==> src/rtl/boreal_pkt_pkg.sv <==
// Shared Boreal packet definitions: sync byte, packet length, button bits, state enums.
// Packet length and the CSUM parser state depend on BOREAL_RX_CHECKSUM_EN.
package boreal_pkt_pkg;

    localparam logic [7:0] SYNC_BYTE = 8'hA5;
    localparam int         BTN_LEFT  = 0;
    localparam int         BTN_RIGHT = 1;

`ifdef BOREAL_RX_CHECKSUM_EN
    localparam int PKT_LEN = 5;
`else
    localparam int PKT_LEN = 4;
`endif

    // Parser state order is shared with the transmitter-side framer.
    typedef enum logic [2:0] {
        PS_HUNT,
        PS_DX,
        PS_DY,
        PS_BTN
`ifdef BOREAL_RX_CHECKSUM_EN
        , PS_CSUM
`endif
    } parse_state_t;

    typedef enum logic [2:0] {
        RX_IDLE,
        RX_START,
        RX_DATA,
        RX_STOP,
        RX_WAIT_HIGH
    } rx_state_t;

`ifdef BOREAL_RX_CHECKSUM_EN
    function automatic logic [7:0] pkt_csum(input logic [7:0] dx, input logic [7:0] dy,
                                            input logic [7:0] btn);
        return SYNC_BYTE ^ dx ^ dy ^ btn;
    endfunction
`endif

endpackage

==> src/rtl/boreal_packet_rx_if.sv <==
// Serial line in, decoded cursor packet out; the receiver uses the slave modport.
// Pure wiring, no latency and no backpressure.
interface boreal_packet_rx_if;
    logic       uart_rx;
    logic [7:0] dx;
    logic [7:0] dy;
    logic       left_click;
    logic       right_click;
    logic       pkt_valid;
    logic       pkt_err;
    logic [7:0] err_count;

    modport master (
        output uart_rx,
        input  dx, dy, left_click, right_click, pkt_valid, pkt_err, err_count
    );

    modport slave (
        input  uart_rx,
        output dx, dy, left_click, right_click, pkt_valid, pkt_err, err_count
    );
endinterface

==> src/rtl/boreal_uart_rx_byte.sv <==
// 8N1 byte receiver: synchroniser, mid-bit sampling, one-cycle byte_valid or frame_err.
// Latency: pulse 1 cycle after the stop-bit sample; no backpressure (pulses are not held).
module boreal_uart_rx_byte
    import boreal_pkt_pkg::*;
#(
    parameter int CLKS_PER_BIT = 868
) (
    input  logic       clk,
    input  logic       rst,
    input  logic       uart_rx,
    output logic       byte_valid,
    output logic [7:0] byte_data,
    output logic       frame_err
);

    localparam int CNT_W = (CLKS_PER_BIT > 1) ? $clog2(CLKS_PER_BIT) : 1;
    localparam logic [CNT_W-1:0] BIT_LAST  = CNT_W'(CLKS_PER_BIT - 1);
    localparam logic [CNT_W-1:0] HALF_LAST = CNT_W'(CLKS_PER_BIT / 2 - 1);

    logic             rx_s1, rx_s2;
    rx_state_t        state, state_nxt;
    logic [CNT_W-1:0] cnt, cnt_nxt;
    logic [2:0]       bit_idx, bit_nxt;
    logic [7:0]       shreg, shreg_nxt;
    logic             bv_nxt, fe_nxt;

    assign byte_data = shreg;

    always_ff @(posedge clk or posedge rst) begin
        if (rst) begin
            rx_s1      <= 1'b1;
            rx_s2      <= 1'b1;
            state      <= RX_IDLE;
            cnt        <= '0;
            bit_idx    <= '0;
            shreg      <= '0;
            byte_valid <= 1'b0;
            frame_err  <= 1'b0;
        end else begin
            rx_s1      <= uart_rx;
            rx_s2      <= rx_s1;
            state      <= state_nxt;
            cnt        <= cnt_nxt;
            bit_idx    <= bit_nxt;
            shreg      <= shreg_nxt;
            byte_valid <= bv_nxt;
            frame_err  <= fe_nxt;
        end
    end

    always_comb begin
        state_nxt = state;
        cnt_nxt   = cnt;
        bit_nxt   = bit_idx;
        shreg_nxt = shreg;
        bv_nxt    = 1'b0;
        fe_nxt    = 1'b0;
        case (state)
            RX_IDLE: begin
                // The line is only ever low in IDLE right after a falling edge.
                if (!rx_s2) begin
                    state_nxt = RX_START;
                    cnt_nxt   = '0;
                end
            end
            RX_START: begin
                if (cnt == HALF_LAST) begin
                    cnt_nxt   = '0;
                    bit_nxt   = '0;
                    state_nxt = rx_s2 ? RX_IDLE : RX_DATA;
                end else begin
                    cnt_nxt = cnt + 1'b1;
                end
            end
            RX_DATA: begin
                if (cnt == BIT_LAST) begin
                    cnt_nxt   = '0;
                    shreg_nxt = {rx_s2, shreg[7:1]};
                    if (bit_idx == 3'd7) begin
                        state_nxt = RX_STOP;
                    end else begin
                        bit_nxt = bit_idx + 1'b1;
                    end
                end else begin
                    cnt_nxt = cnt + 1'b1;
                end
            end
            RX_STOP: begin
                if (cnt == BIT_LAST) begin
                    cnt_nxt = '0;
                    if (rx_s2) begin
                        bv_nxt    = 1'b1;
                        state_nxt = RX_IDLE;
                    end else begin
                        fe_nxt    = 1'b1;
                        state_nxt = RX_WAIT_HIGH;
                    end
                end else begin
                    cnt_nxt = cnt + 1'b1;
                end
            end
            RX_WAIT_HIGH: begin
                if (rx_s2) begin
                    state_nxt = RX_IDLE;
                end
            end
            default: state_nxt = RX_IDLE;
        endcase
    end

endmodule

==> src/rtl/boreal_packet_rx.sv <==
// Boreal cursor packet receiver; checksum byte present when BOREAL_RX_CHECKSUM_EN is defined.
// Latency: outputs/pulses 1 cycle after the last byte_valid (2 after stop sample); no backpressure.
module boreal_packet_rx
    import boreal_pkt_pkg::*;
#(
    parameter int CLK_HZ        = 100_000_000,
    parameter int BAUD          = 115200,
    parameter int TIMEOUT_BYTES = 4
) (
    input  logic               clk,
    input  logic               rst,
    boreal_packet_rx_if.slave  bus
);

    localparam int CLKS_PER_BIT = CLK_HZ / BAUD;
    localparam int TMO_LIMIT    = TIMEOUT_BYTES * 10 * CLKS_PER_BIT;
    localparam int TMO_W        = $clog2(TMO_LIMIT + 1);

    logic       byte_valid;
    logic       frame_err;
    logic [7:0] byte_data;

    boreal_uart_rx_byte #(
        .CLKS_PER_BIT (CLKS_PER_BIT)
    ) u_byte (
        .clk        (clk),
        .rst        (rst),
        .uart_rx    (bus.uart_rx),
        .byte_valid (byte_valid),
        .byte_data  (byte_data),
        .frame_err  (frame_err)
    );

    parse_state_t     state, state_nxt;
    logic [7:0]       dx_tmp, dy_tmp;
    logic [1:0]       btn_cur;
    logic [TMO_W-1:0] tmo_cnt;
    logic             tmo_hit;
    logic             good, drop;

    logic [7:0] dx_q, dy_q, err_q;
    logic       left_q, right_q, valid_q, perr_q;

`ifdef BOREAL_RX_CHECKSUM_EN
    logic [7:0] btn_tmp;
    assign btn_cur = {btn_tmp[BTN_RIGHT], btn_tmp[BTN_LEFT]};
`else
    assign btn_cur = {byte_data[BTN_RIGHT], byte_data[BTN_LEFT]};
`endif

    assign tmo_hit = (state != PS_HUNT) && (tmo_cnt == TMO_W'(TMO_LIMIT));

    always_ff @(posedge clk or posedge rst) begin
        if (rst) begin
            state <= PS_HUNT;
        end else begin
            state <= state_nxt;
        end
    end

    always_comb begin
        state_nxt = state;
        good      = 1'b0;
        drop      = 1'b0;
        if ((state != PS_HUNT) && (frame_err || tmo_hit)) begin
            drop      = 1'b1;
            state_nxt = PS_HUNT;
        end else if (byte_valid) begin
            case (state)
                PS_HUNT: if (byte_data == SYNC_BYTE) state_nxt = PS_DX;
                PS_DX:   state_nxt = PS_DY;
                PS_DY:   state_nxt = PS_BTN;
`ifdef BOREAL_RX_CHECKSUM_EN
                PS_BTN:  state_nxt = PS_CSUM;
                PS_CSUM: begin
                    if (byte_data == pkt_csum(dx_tmp, dy_tmp, btn_tmp)) good = 1'b1;
                    else                                                drop = 1'b1;
                    state_nxt = PS_HUNT;
                end
`else
                PS_BTN: begin
                    good      = 1'b1;
                    state_nxt = PS_HUNT;
                end
`endif
                default: state_nxt = PS_HUNT;
            endcase
        end
    end

    always_ff @(posedge clk or posedge rst) begin
        if (rst) begin
            dx_tmp  <= '0;
            dy_tmp  <= '0;
`ifdef BOREAL_RX_CHECKSUM_EN
            btn_tmp <= '0;
`endif
            tmo_cnt <= '0;
            dx_q    <= '0;
            dy_q    <= '0;
            left_q  <= 1'b0;
            right_q <= 1'b0;
            valid_q <= 1'b0;
            perr_q  <= 1'b0;
            err_q   <= '0;
        end else begin
            if (byte_valid) begin
                case (state)
                    PS_DX:   dx_tmp  <= byte_data;
                    PS_DY:   dy_tmp  <= byte_data;
`ifdef BOREAL_RX_CHECKSUM_EN
                    PS_BTN:  btn_tmp <= byte_data;
`endif
                    default: ;
                endcase
            end

            // Gap timer only matters mid-packet; every received byte restarts it.
            if (state == PS_HUNT || byte_valid) begin
                tmo_cnt <= '0;
            end else begin
                tmo_cnt <= tmo_cnt + 1'b1;
            end

            valid_q <= good;
            perr_q  <= drop;
            if (good) begin
                dx_q    <= dx_tmp;
                dy_q    <= dy_tmp;
                left_q  <= btn_cur[0];
                right_q <= btn_cur[1];
            end
            if (drop && err_q != 8'hFF) begin
                err_q <= err_q + 1'b1;
            end
        end
    end

    assign bus.dx          = dx_q;
    assign bus.dy          = dy_q;
    assign bus.left_click  = left_q;
    assign bus.right_click = right_q;
    assign bus.pkt_valid   = valid_q;
    assign bus.pkt_err     = perr_q;
    assign bus.err_count   = err_q;

endmodule

==> src/flat_wrapper.sv <==
// flat-port wrapper written by rule: the top's interface ports become plain ports
module boreal_packet_rx_flat import boreal_pkt_pkg::*;
#(
    parameter int CLK_HZ        = 100_000_000,
    parameter int BAUD          = 115200,
    parameter int TIMEOUT_BYTES = 4
)
  (clk, rst, bus_uart_rx, bus_dx, bus_dy, bus_left_click, bus_right_click, bus_pkt_valid, bus_pkt_err, bus_err_count);
  boreal_packet_rx_if bus_i ();
  input  logic clk;
  input  logic rst;
  input wire logic [$bits(bus_i.uart_rx)-1:0] bus_uart_rx;
  output wire logic [$bits(bus_i.dx)-1:0] bus_dx;
  output wire logic [$bits(bus_i.dy)-1:0] bus_dy;
  output wire logic [$bits(bus_i.left_click)-1:0] bus_left_click;
  output wire logic [$bits(bus_i.right_click)-1:0] bus_right_click;
  output wire logic [$bits(bus_i.pkt_valid)-1:0] bus_pkt_valid;
  output wire logic [$bits(bus_i.pkt_err)-1:0] bus_pkt_err;
  output wire logic [$bits(bus_i.err_count)-1:0] bus_err_count;
  assign bus_i.uart_rx = bus_uart_rx;
  assign bus_dx = bus_i.dx;
  assign bus_dy = bus_i.dy;
  assign bus_left_click = bus_i.left_click;
  assign bus_right_click = bus_i.right_click;
  assign bus_pkt_valid = bus_i.pkt_valid;
  assign bus_pkt_err = bus_i.pkt_err;
  assign bus_err_count = bus_i.err_count;
  boreal_packet_rx #(.CLK_HZ(CLK_HZ), .BAUD(BAUD), .TIMEOUT_BYTES(TIMEOUT_BYTES)) u_core (.clk(clk), .rst(rst), .bus(bus_i));
endmodule
==> config.mk <==
export PLATFORM = ihp-sg13g2
export DESIGN_NAME = boreal_packet_rx_flat
export DESIGN_NICKNAME = d
export VERILOG_FILES = /design/src/rtl/boreal_pkt_pkg.sv /design/src/rtl/boreal_packet_rx_if.sv /design/src/rtl/boreal_uart_rx_byte.sv /design/src/rtl/boreal_packet_rx.sv /design/src/flat_wrapper.sv
export SDC_FILE = /design/constraint.sdc
export NUM_CORES = 1
export LEC_CHECK = 0
export BUFFER_PORTS_ARGS = -buffer_cell sg13g2_buf_2
export CAP_MARGIN = 20
export CORE_ASPECT_RATIO = 1.75
export CORE_MARGIN = 30
export CORE_UTILIZATION = 30
export DETAILED_ROUTE_END_ITERATION = 16
export SLEW_MARGIN = 0
export SYNTH_ARGS = -nofsm -noshare
export SYNTH_HDL_FRONTEND = slang
export SYNTH_SLANG_ARGS = --single-unit
==> constraint.sdc <==
create_clock -name clk -period 2.7 [get_ports clk]
set_input_delay 0.54 -clock clk [delete_from_list [all_inputs] [get_ports clk]]
set_output_delay 0.54 -clock clk [all_outputs]
set_load 0.02 [all_outputs]
* Yosys cells after proc, flatten, opt, wreduce, memory -nomap -nowiden
Index checks and enable logic that the tools add are counted.
** Operators by class
- Add/sub/neg operators :: 4
- Reduce and logical (&&, ||, !) cells :: 19
- Equality and inequality tests :: 21
- Muxes and demuxes :: 32
** Operators with widths (count)
- $mux W3 :: 13
- $mux W10 :: 3
- $pmux W10 S3 :: 1
- $add A16 B1 Y16 const B :: 1
- $eq A16 B16 Y1 const B :: 1
- $mux W16 :: 1
- $pmux W3 S5 :: 1
- $ne A2 B2 Y1 const B :: 7
- $eq A3 B2 Y1 const B :: 4
- $add A10 B1 Y10 const B :: 1
- $eq A10 B10 Y1 const B :: 1
- $eq A10 B9 Y1 const B :: 1
- $mux W1 :: 10
- $reduce_and A2 Y1 :: 5
- $pmux W3 S3 :: 1
- $add A8 B1 Y8 const B :: 1
- $eq A8 B8 Y1 const B :: 1
- $ne A8 B8 Y1 const B :: 1
- $eq A3 B1 Y1 const B :: 2
- $eq A3 B3 Y1 const B :: 2
- $logic_not A3 Y1 :: 2
- $pmux W3 S2 :: 1
- $reduce_and A6 Y1 :: 1
- $reduce_bool A3 Y1 :: 2
- other kinds (8) :: 12
** Word-level totals
- Logic and storage cells :: 95
- Bits of input ports :: 3
- Bits in registers :: 91
- Output and inout port bits :: 28

* Longest topological paths before layout
Gate-level depths: netlist (run 1).
- Depth after elaboration :: 6
- Mapped depth :: 7
- Mapped depth without buffers :: 5

* Modules after synthesis
A second synthesis (run 1) with hierarchy kept.
** Second synthesis, totals
- Cells, all modules :: 343
- Area total of the unflattened synthesis :: 7348.3 µm²
** Modules (own cells, without submodules)
- boreal_packet_rx :: instances 1, sequential area each 3037.3 µm², cells an instance 203, area an instance 4831.7 µm²
- boreal_uart_rx_byte :: instances 1, sequential area each 1371.7 µm², cells an instance 140, area an instance 2516.5 µm²

* Least setup slack after synthesis (run 1)
OpenSTA, ideal clock, no wires.
- Path type :: register to register
- Start :: register u_core.tmo_cnt[13]
- End :: register u_core.right_q, in the netlist u_core.bus.right_click
- Setup slack :: 1.511 ns
- Period minus slack after synthesis :: 1.189 ns
- Cell stages (with the launch flop) :: 8
- Data required time :: 2.582 ns
- Arrival :: 1.071 ns
- Path buffers :: 2
- Setup time :: 0.118 ns
- Cells stage by stage :: dfrbpq_1 or4_1 nor4_2 a21oi_2 and4_1 buf_8 buf_16 mux2_1
** Between the ends
- Word-level cells in the longest chain between the ends :: 5
** Ends and longest elaborated chain
- start: declaration :: line boreal_packet_rx.sv:37 : logic [TMO_W-1:0] tmo_cnt;
- start signal: assignment :: line boreal_packet_rx.sv:122 : tmo_cnt <= tmo_cnt + 1'b1;
- $eq A16 B16 Y1 :: line boreal_packet_rx.sv:51 : assign tmo_hit = (state != PS_HUNT) && (tmo_cnt == TMO_W'(TMO_LIMIT));
- $logic_and A1 B1 Y1 :: line boreal_packet_rx.sv:51
- $logic_or A1 B1 Y1 :: line boreal_packet_rx.sv:65 : if ((state != PS_HUNT) && (frame_err || tmo_hit)) begin
- $logic_and A1 B1 Y1 :: line boreal_packet_rx.sv:65
- $mux W1 :: line boreal_packet_rx.sv:65
- named net u_core.good :: line boreal_packet_rx.sv:39 : logic good, drop;
- end signal: assignment :: line boreal_packet_rx.sv:131 : right_q <= btn_cur[1];
- end: declaration :: line boreal_packet_rx.sv:42 : logic left_q, right_q, valid_q, perr_q;
The timed path passes the listed nets, and every way through them passes these cells.
A chain may end at the register's enable or synchronous reset.

* Worst setup path in the final report (run 1)
- Start :: register u_core.tmo_cnt[7]
- End :: register u_core.dy_q[5], in the netlist u_core.bus.dy[5]
** Between the ends
- Word-level cells in the longest chain between the ends :: 5
** Ends and longest elaborated chain
- $eq A16 B16 Y1 :: line boreal_packet_rx.sv:51
- $logic_and A1 B1 Y1 :: line boreal_packet_rx.sv:51
- $logic_or A1 B1 Y1 :: line boreal_packet_rx.sv:65
- $logic_and A1 B1 Y1 :: line boreal_packet_rx.sv:65
- $mux W1 :: line boreal_packet_rx.sv:65
- end signal: assignment :: line boreal_packet_rx.sv:129 : dy_q <= dy_tmp;
- end: declaration :: line boreal_packet_rx.sv:41 : logic [7:0] dx_q, dy_q, err_q;
Every way passes these cells.

==> results_dict.tcl, run 1 <==
set metrics [dict create \
    routed_wirelength_mm 11.8 \
    comb_power_share 0.029 \
    overflow 0 \
    fmax_mhz 699 \
    slew_headroom 0.803 \
    yosys_warnings 1 \
    tap_cells 0 \
    hold_viol 0 \
    ys_types 29 \
    outcome "finished, violations left" \
    final-setup-viol-count 0 \
    postCtsSetupBuffers 0 \
    synthTopCellsByArea "dfrbpq_1 61%, mux2_1 10%, xor2_1 4.6%, nor2_1 3.3%, nand2_1 2.2%" \
    vias 2629 \
    leakagePower_uw 1.02 \
    end_kind "flop" \
    cts_root_buf "buf_8" \
    synth_nets 344 \
    cp-startpoint "u_core.tmo_cnt[7]$_DFF_PP0_" \
    power.total_uw 3290 \
    worstSetupStartpointType "flop" \
    clock_latency_ps 300 \
    io_pins 31 \
    p_sw_uw 491 \
    syn-cell-area_um2 7270 \
    min_period_ps 1430 \
    synth-seq-cells 90 \
    clock_power_share 0.394 \
    grt_pass1_vias 2723 \
    seqPwrFrac 0.577 \
    violations "fanout limit" \
    setup-tns-final_ps 0 \
    synth-simple-area-share 0.169 \
    p_per_area_nw_per_um2 393 \
    gp_congestion 0.483 \
    crit_family "simple AND/OR/NAND/NOR gates" \
    hold_path.class "flop to flop" \
    fp.dieH_um 266 \
    fp.coreArea_um2 23900 \
    netlist.area_leader.share 0.606 \
    drv_fanout 1 \
    crit_type "flop to flop" \
    ir_drop_mv 4.63 \
    area_growth_syn_to_layout_pct 15.1 \
    htreeDepth 4 \
    fin_crit_sh 0.530 \
    cts-resized-gates 0 \
    hold_buffers 0 \
    ys_seq_area_frac 0.606 \
    synth_xor_area_frac 0.0599 \
    r2r_slack_ps 1270 \
    rsz0062_at_grt "no" \
    synth.largest_area_cell "dfrbpq_1" \
    worst_pin_slew_ps 493 \
    grt_usage 0.0358 \
    ys.flop_type "dfrbpq_1" \
    grt_max_degree 17 \
    avgRoutedWirePerCell_um 29.0 \
    synth_comb_area_leader "simple AND/OR/NAND/NOR gates" \
    dieArea_um2 47300 \
    setup.worst_path.end "u_core.bus.dy[5]$_DFFE_PP0P_" \
    viasPerCell 6.46 \
    cts_tree "built" \
    grt_pass1_wl_mm 18.6 \
    die_w_um 178 \
    r2r_cells 6 \
    cp.required_ps 2880 \
    start_util 0.304 \
    rr_startpoint "u_core.tmo_cnt[7]$_DFF_PP0_" \
    syn_area_per_cell_um2 21.3 \
    cts_made_buffers 17 \
    skew_ps 17.1 \
    swShare 0.149 \
    dr.pass1.iters 4 \
    slew_violations 0 \
    slowest_stage "and4_1" \
    rows 54 \
    drc 0 \
    io_buffer_count 30 \
    maxCapViolCount 0 \
    antenna_cells 0 \
    cts_sinks 90 \
    critPathBufInv 1 \
    fin_nets 406 \
    max_stage_delay_ps 240 \
    clk_pin_slew_ps 30 \
    antenna_found_initial 0 \
    crit_fanout 8 \
    r2r_end "u_core.bus.dy[5]$_DFFE_PP0P_" \
    cp.depth 6 \
    layout-drive-gt1-share 0.133 \
    dp_hpwl_mm 9.13 \
    clock_path_buffers 2 \
    fillers 1498 \
    final_antenna_net_count 0 \
    crit_chain "nand3_1 > nor4_2 > a21oi_2 > and4_1 > buf_1 > mux2_1" \
    drt_iter0_drc 150 \
    synth.mux.area_fraction 0.105 \
    synthCells 341 \
    p_int_uw 2800 \
    synth_compound_area_frac 0.0349 \
    critPathArrivalTime_ps 1610 \
]
## cell families after synthesis
logic type	count (synthesis)
AO/OA/AOI/OAI	24
XOR/XNOR	30
buffers and inverters	20
flip-flops	90
multiplexers	42
AND/OR/NAND/NOR	135
## power groups by stage
stage	logic, µW	registers, µW	clock network [µW]
detailed placement	94.6	1920	0
global placement	93.9	1910	0
global route	108	1900	1370
CTS	96.3	1900	1310
floorplan	72.1	1910	0
finish	95.4	1900	1290
## layer usage
layer | track usage | part of all wire | wire, µm | vias up
Metal5 | 0 | 0 | 0 | -
Metal4 | 0 | 0.0065 | 77 | 0
Metal3 | 0.0468 | 0.38 | 4440 | 29
Metal2 | 0.103 | 0.62 | 7300 | 1222
Metal1 | - | - | - | 1378
## worst reg2reg max path, stage delays in order (launching register included)
cell and delay (ps):
dfrbpq_1 220, nand3_1 160, nor4_2 190, a21oi_2 120, and4_1 240, buf_1 210, mux2_1 180
## final cells by class
type                       count  area (µm²)  area share
clock inverter                 6        32.7     0.00390
sequential                    90        4410       0.527
clock buffer                  17         749      0.0895
timing repair buffer          53         443      0.0529
inverter                      10        54.4     0.00650
multi-input combinational    231        2680       0.320
## flip-flops by register name, summed over array words and instances (netlist names), 2 cells and up
signal / flops
u_core.dy_tmp: 8
u_core.bus.err_count: 8
u_core.dx_tmp: 8
u_core.u_byte.byte_data: 8
u_core.tmo_cnt: 16
u_core.u_byte.cnt: 10
u_core.u_byte.bit_idx: 3
u_core.state: 2
u_core.bus.dy: 8
u_core.u_byte.state: 3
u_core.bus.dx: 8
## per-stage QoR
| step | instance area, µm² | setup WS [ps] | util | std cells | hold slack (ps) |
|---|---|---|---|---|---|
| floorplan | 7270 | 397 | - | 341 | 184 |
| global placement | 7590 | 1150 | 0.317 | 384 | 190 |
| detailed placement | 7590 | 1080 | 0.317 | 384 | 184 |
| CTS | 8370 | 1250 | 0.350 | 407 | 214 |
| global route | 8370 | 1090 | 0.350 | 407 | 276 |
| finish | 8370 | 1270 | 0.350 | 407 | 208 |
## Yosys cell counts, types with 2 or more instances
cell / n
xnor2_1: 7
and3_1: 2
a221oi_1: 3
or2_1: 5
xor2_1: 23
a21o_1: 4
nor4_1: 2
nor3_1: 14
a21oi_1: 7
and4_1: 4
and2_1: 7
buf_1: 7
nor2b_1: 4
nand3_1: 15
o21ai_1: 9
nor2_1: 33
nand2b_1: 14
nand4_1: 7
dfrbpq_1: 90
nor4_2: 4
inv_1: 10
nand2_1: 22
mux2_1: 42
## worst min-delay path by stage
stage | startpoint | end | slack, ps | cells after the start
after global routing | u_core.u_byte.rx_s1$_DFF_PP1_ | u_core.u_byte.rx_s2$_DFF_PP1_ | 280 | 0
after floorplan | u_core.u_byte.rx_s1$_DFF_PP1_ | u_core.u_byte.rx_s2$_DFF_PP1_ | 180 | 0
final | u_core.u_byte.rx_s1$_DFF_PP1_ | u_core.u_byte.rx_s2$_DFF_PP1_ | 210 | 0
after detailed placement | u_core.u_byte.rx_s1$_DFF_PP1_ | u_core.u_byte.rx_s2$_DFF_PP1_ | 180 | 0
after global placement | u_core.u_byte.rx_s1$_DFF_PP1_ | u_core.u_byte.rx_s2$_DFF_PP1_ | 190 | 0
after CTS | u_core.u_byte.rx_s1$_DFF_PP1_ | u_core.u_byte.rx_s2$_DFF_PP1_ | 210 | 0
## cell usage in the layout, fill, tap and decap left out, types with 5 or more instances in the layout
cell type,synthesis,layout
nor2_1,33,33
dfrbpq_1,90,90
nand2_1,22,22
xnor2_1,7,7
buf_16,1,16
nand3_1,15,15
nand4_1,7,7
buf_2,1,32
xor2_1,23,23
o21ai_1,9,9
inv_1,10,16
or2_1,5,5
nor3_1,14,14
buf_1,7,21
nand2b_1,14,14
a21oi_1,7,7
and2_1,7,7
mux2_1,42,42
(Power assumes the default switching activity.)
==> run 2: changes to the inputs <==
clock period = 1.2 ns   (was 2.7 ns; I/O delays follow)
==> run 2 against run 1 <==
Effect of this change: the run still ends with fanout limit unresolved; sequential cell count is the same; clock-buffer cell count is the same; fmax grew 20%; die area is the same; cell count grew 8.8%; clock skew shrank 8.1 ps; final area grew 5.2%; critical endpoint is now u_core.tmo_cnt[15]$_DFF_PP0_; largest cell class unchanged.
==> results_dict.tcl, run 2 (synthesized netlist as in run 1, its figures left out) <==
set metrics [dict create \
    leakagePower_uw 1.00 \
    clk_pin_slew_ps 30 \
    final-setup-viol-count 0 \
    final_common_cell "dfrbpq_1" \
    cp.required_ps 1370 \
    largest_reg_flops 16 \
    outcome "finished, violations left" \
    seq_area_um2 4410 \
    fp.coreArea_um2 23900 \
    cts_tree "built" \
    stdcell_count 443 \
    dieArea_um2 47300 \
    gp_congestion 0.484 \
    setup_slack_ps 12.0 \
    rsz0062_at_grt "yes" \
    vias 2711 \
    maxCapViolCount 0 \
    antenna_cells 0 \
    worstSetupStartpointType "flop" \
    top_layer "Metal4" \
    clock_latency_ps 300 \
    slew_headroom 0.898 \
    hold_path.class "primary input to flop" \
    min_path_cells 2 \
    die_w_um 178 \
    min_period_ps 1190 \
    htreeDepth 4 \
    dp_hpwl_mm 9.31 \
    viasPerCell 6.12 \
    fp.dieH_um 266 \
    ir_drop_mv 6.75 \
    cts_root_buf "buf_8" \
    io_pins 31 \
    p_per_area_nw_per_um2 843 \
    routed_wirelength_mm 12.2 \
    critPathArrivalTime_ps 1360 \
    final_antenna_net_count 0 \
    largest_register "u_core.tmo_cnt" \
    wl_metal3_mm 4.18 \
    wl_metal4_um 78 \
    violations "fanout limit" \
    drc 0 \
    r2r_cells 6 \
    cts_made_buffers 17 \
    holdWs_ps 51.3 \
    metal2Wirelength_mm 7.98 \
    fmax_mhz 842 \
    dr.pass1.iters 4 \
    clock_path_buffers 2 \
    layout-drive-gt1-share 0.194 \
    fin_crit_sh 0.990 \
    start_util 0.304 \
    avgRoutedWirePerCell_um 27.6 \
    cts_sinks 90 \
    end_kind "flop" \
    grt_usage 0.0368 \
    grt_max_degree 17 \
    mostFrequentLayoutCells "88 x dfrbpq_1, 43 x buf_2, 42 x mux2_1" \
    skew_ps 8.95 \
    multi_input_area_um2 2740 \
    dp_slack_ps -6.78 \
    io_buffer_count 30 \
    slew_violations 0 \
    hold_buffers 0 \
    crit_type "flop to flop" \
    largest_registers "u_core.tmo_cnt: 16 flops, u_core.u_byte.cnt: 10 flops" \
    rows 54 \
    hold_viol 0 \
    fin_nets 442 \
    crit_fanout 3 \
    drv_fanout 1 \
    grt_pass1_wl_mm 19.4 \
    drt_iter0_drc 75 \
    grt_pass1_vias 2866 \
    fillers 1473 \
    area_growth_syn_to_layout_pct 21.1 \
    tap_cells 0 \
    place_inst 416 \
    overflow 0 \
    antenna_found_initial 0 \
    worst_pin_slew_ps 256 \
]
run 2: changes by cell type in the layout (fill, tap and decap cells not counted), moves of 2 or more:
cell,change
buf_1,+19
buf_2,+11
nor3_1,-6
nor3_2,+6
buf_4,+4
dfrbpq_1,-2
dfrbpq_2,+2
run 2: per-stage QoR:
step	setup TNS (ps)	area, µm²	utilization	total power, µW
floorplan	0	7280	-	4440
global placement	0	7850	0.329	4530
detailed placement	-17.0	7850	0.329	4540
CTS	-16.3	8660	0.362	7460
global route	-190	8810	0.368	7610
finish	0	8810	0.368	7420
run 2: cell type report:
class | instances | share of cell area
clock buffer | 17 | 0.0851
clock inverter | 6 | 0.00371
inverter | 10 | 0.00680
multi-input combinational | 231 | 0.312
sequential | 90 | 0.501
timing repair buffer | 89 | 0.0917
run 2: path summary, 6_finish.rpt:
check	slack, ps	to	startpoint
worst min-delay path	50	u_core.u_byte.rx_s1$_DFF_PP1_	bus_uart_rx
worst max register to register	10	u_core.tmo_cnt[15]$_DFF_PP0_	u_core.tmo_cnt[9]$_DFF_PP0_
worst min register to register	200	u_core.u_byte.rx_s2$_DFF_PP1_	u_core.u_byte.rx_s1$_DFF_PP1_
worst max-delay path	10	u_core.tmo_cnt[15]$_DFF_PP0_	u_core.tmo_cnt[9]$_DFF_PP0_
min in group asynchronous	290	u_core.u_byte.rx_s1$_DFF_PP1_	rst
max in group asynchronous	650	u_core.u_byte.byte_data[3]$_DFFE_PP0P_	rst
run 2: layer usage:
| metal | up-vias | global-route usage |
|---|---|---|
| Metal1 | 1465 | - |
| Metal2 | 1221 | 0.107 |
| Metal3 | 25 | 0.0467 |
| Metal5 | - | 0 |
| Metal4 | 0 | 0 |
run 2: critical path, stage by stage, from the launching register on:
cell and delay [ps]:
dfrbpq_1 190, nand3_1 130, buf_1 110, nor4_2 220
nand4_1 210, xor2_1 140, nor2_1 60
run 2: what timing repair did:
item                       in CTS  in global routing
pin swaps                       2                  7
hold endpoints to repair        0                  0
setup buffers                   2                  2
gates resized for setup         1                 25
setup endpoints to repair      11                 51
run 2: power by group:
group	internal (µW)	total (µW)	switching [µW]
clock	2010	2910	905
combinational	117	258	141
sequential	4190	4250	59.9
total	6320	7420	1110
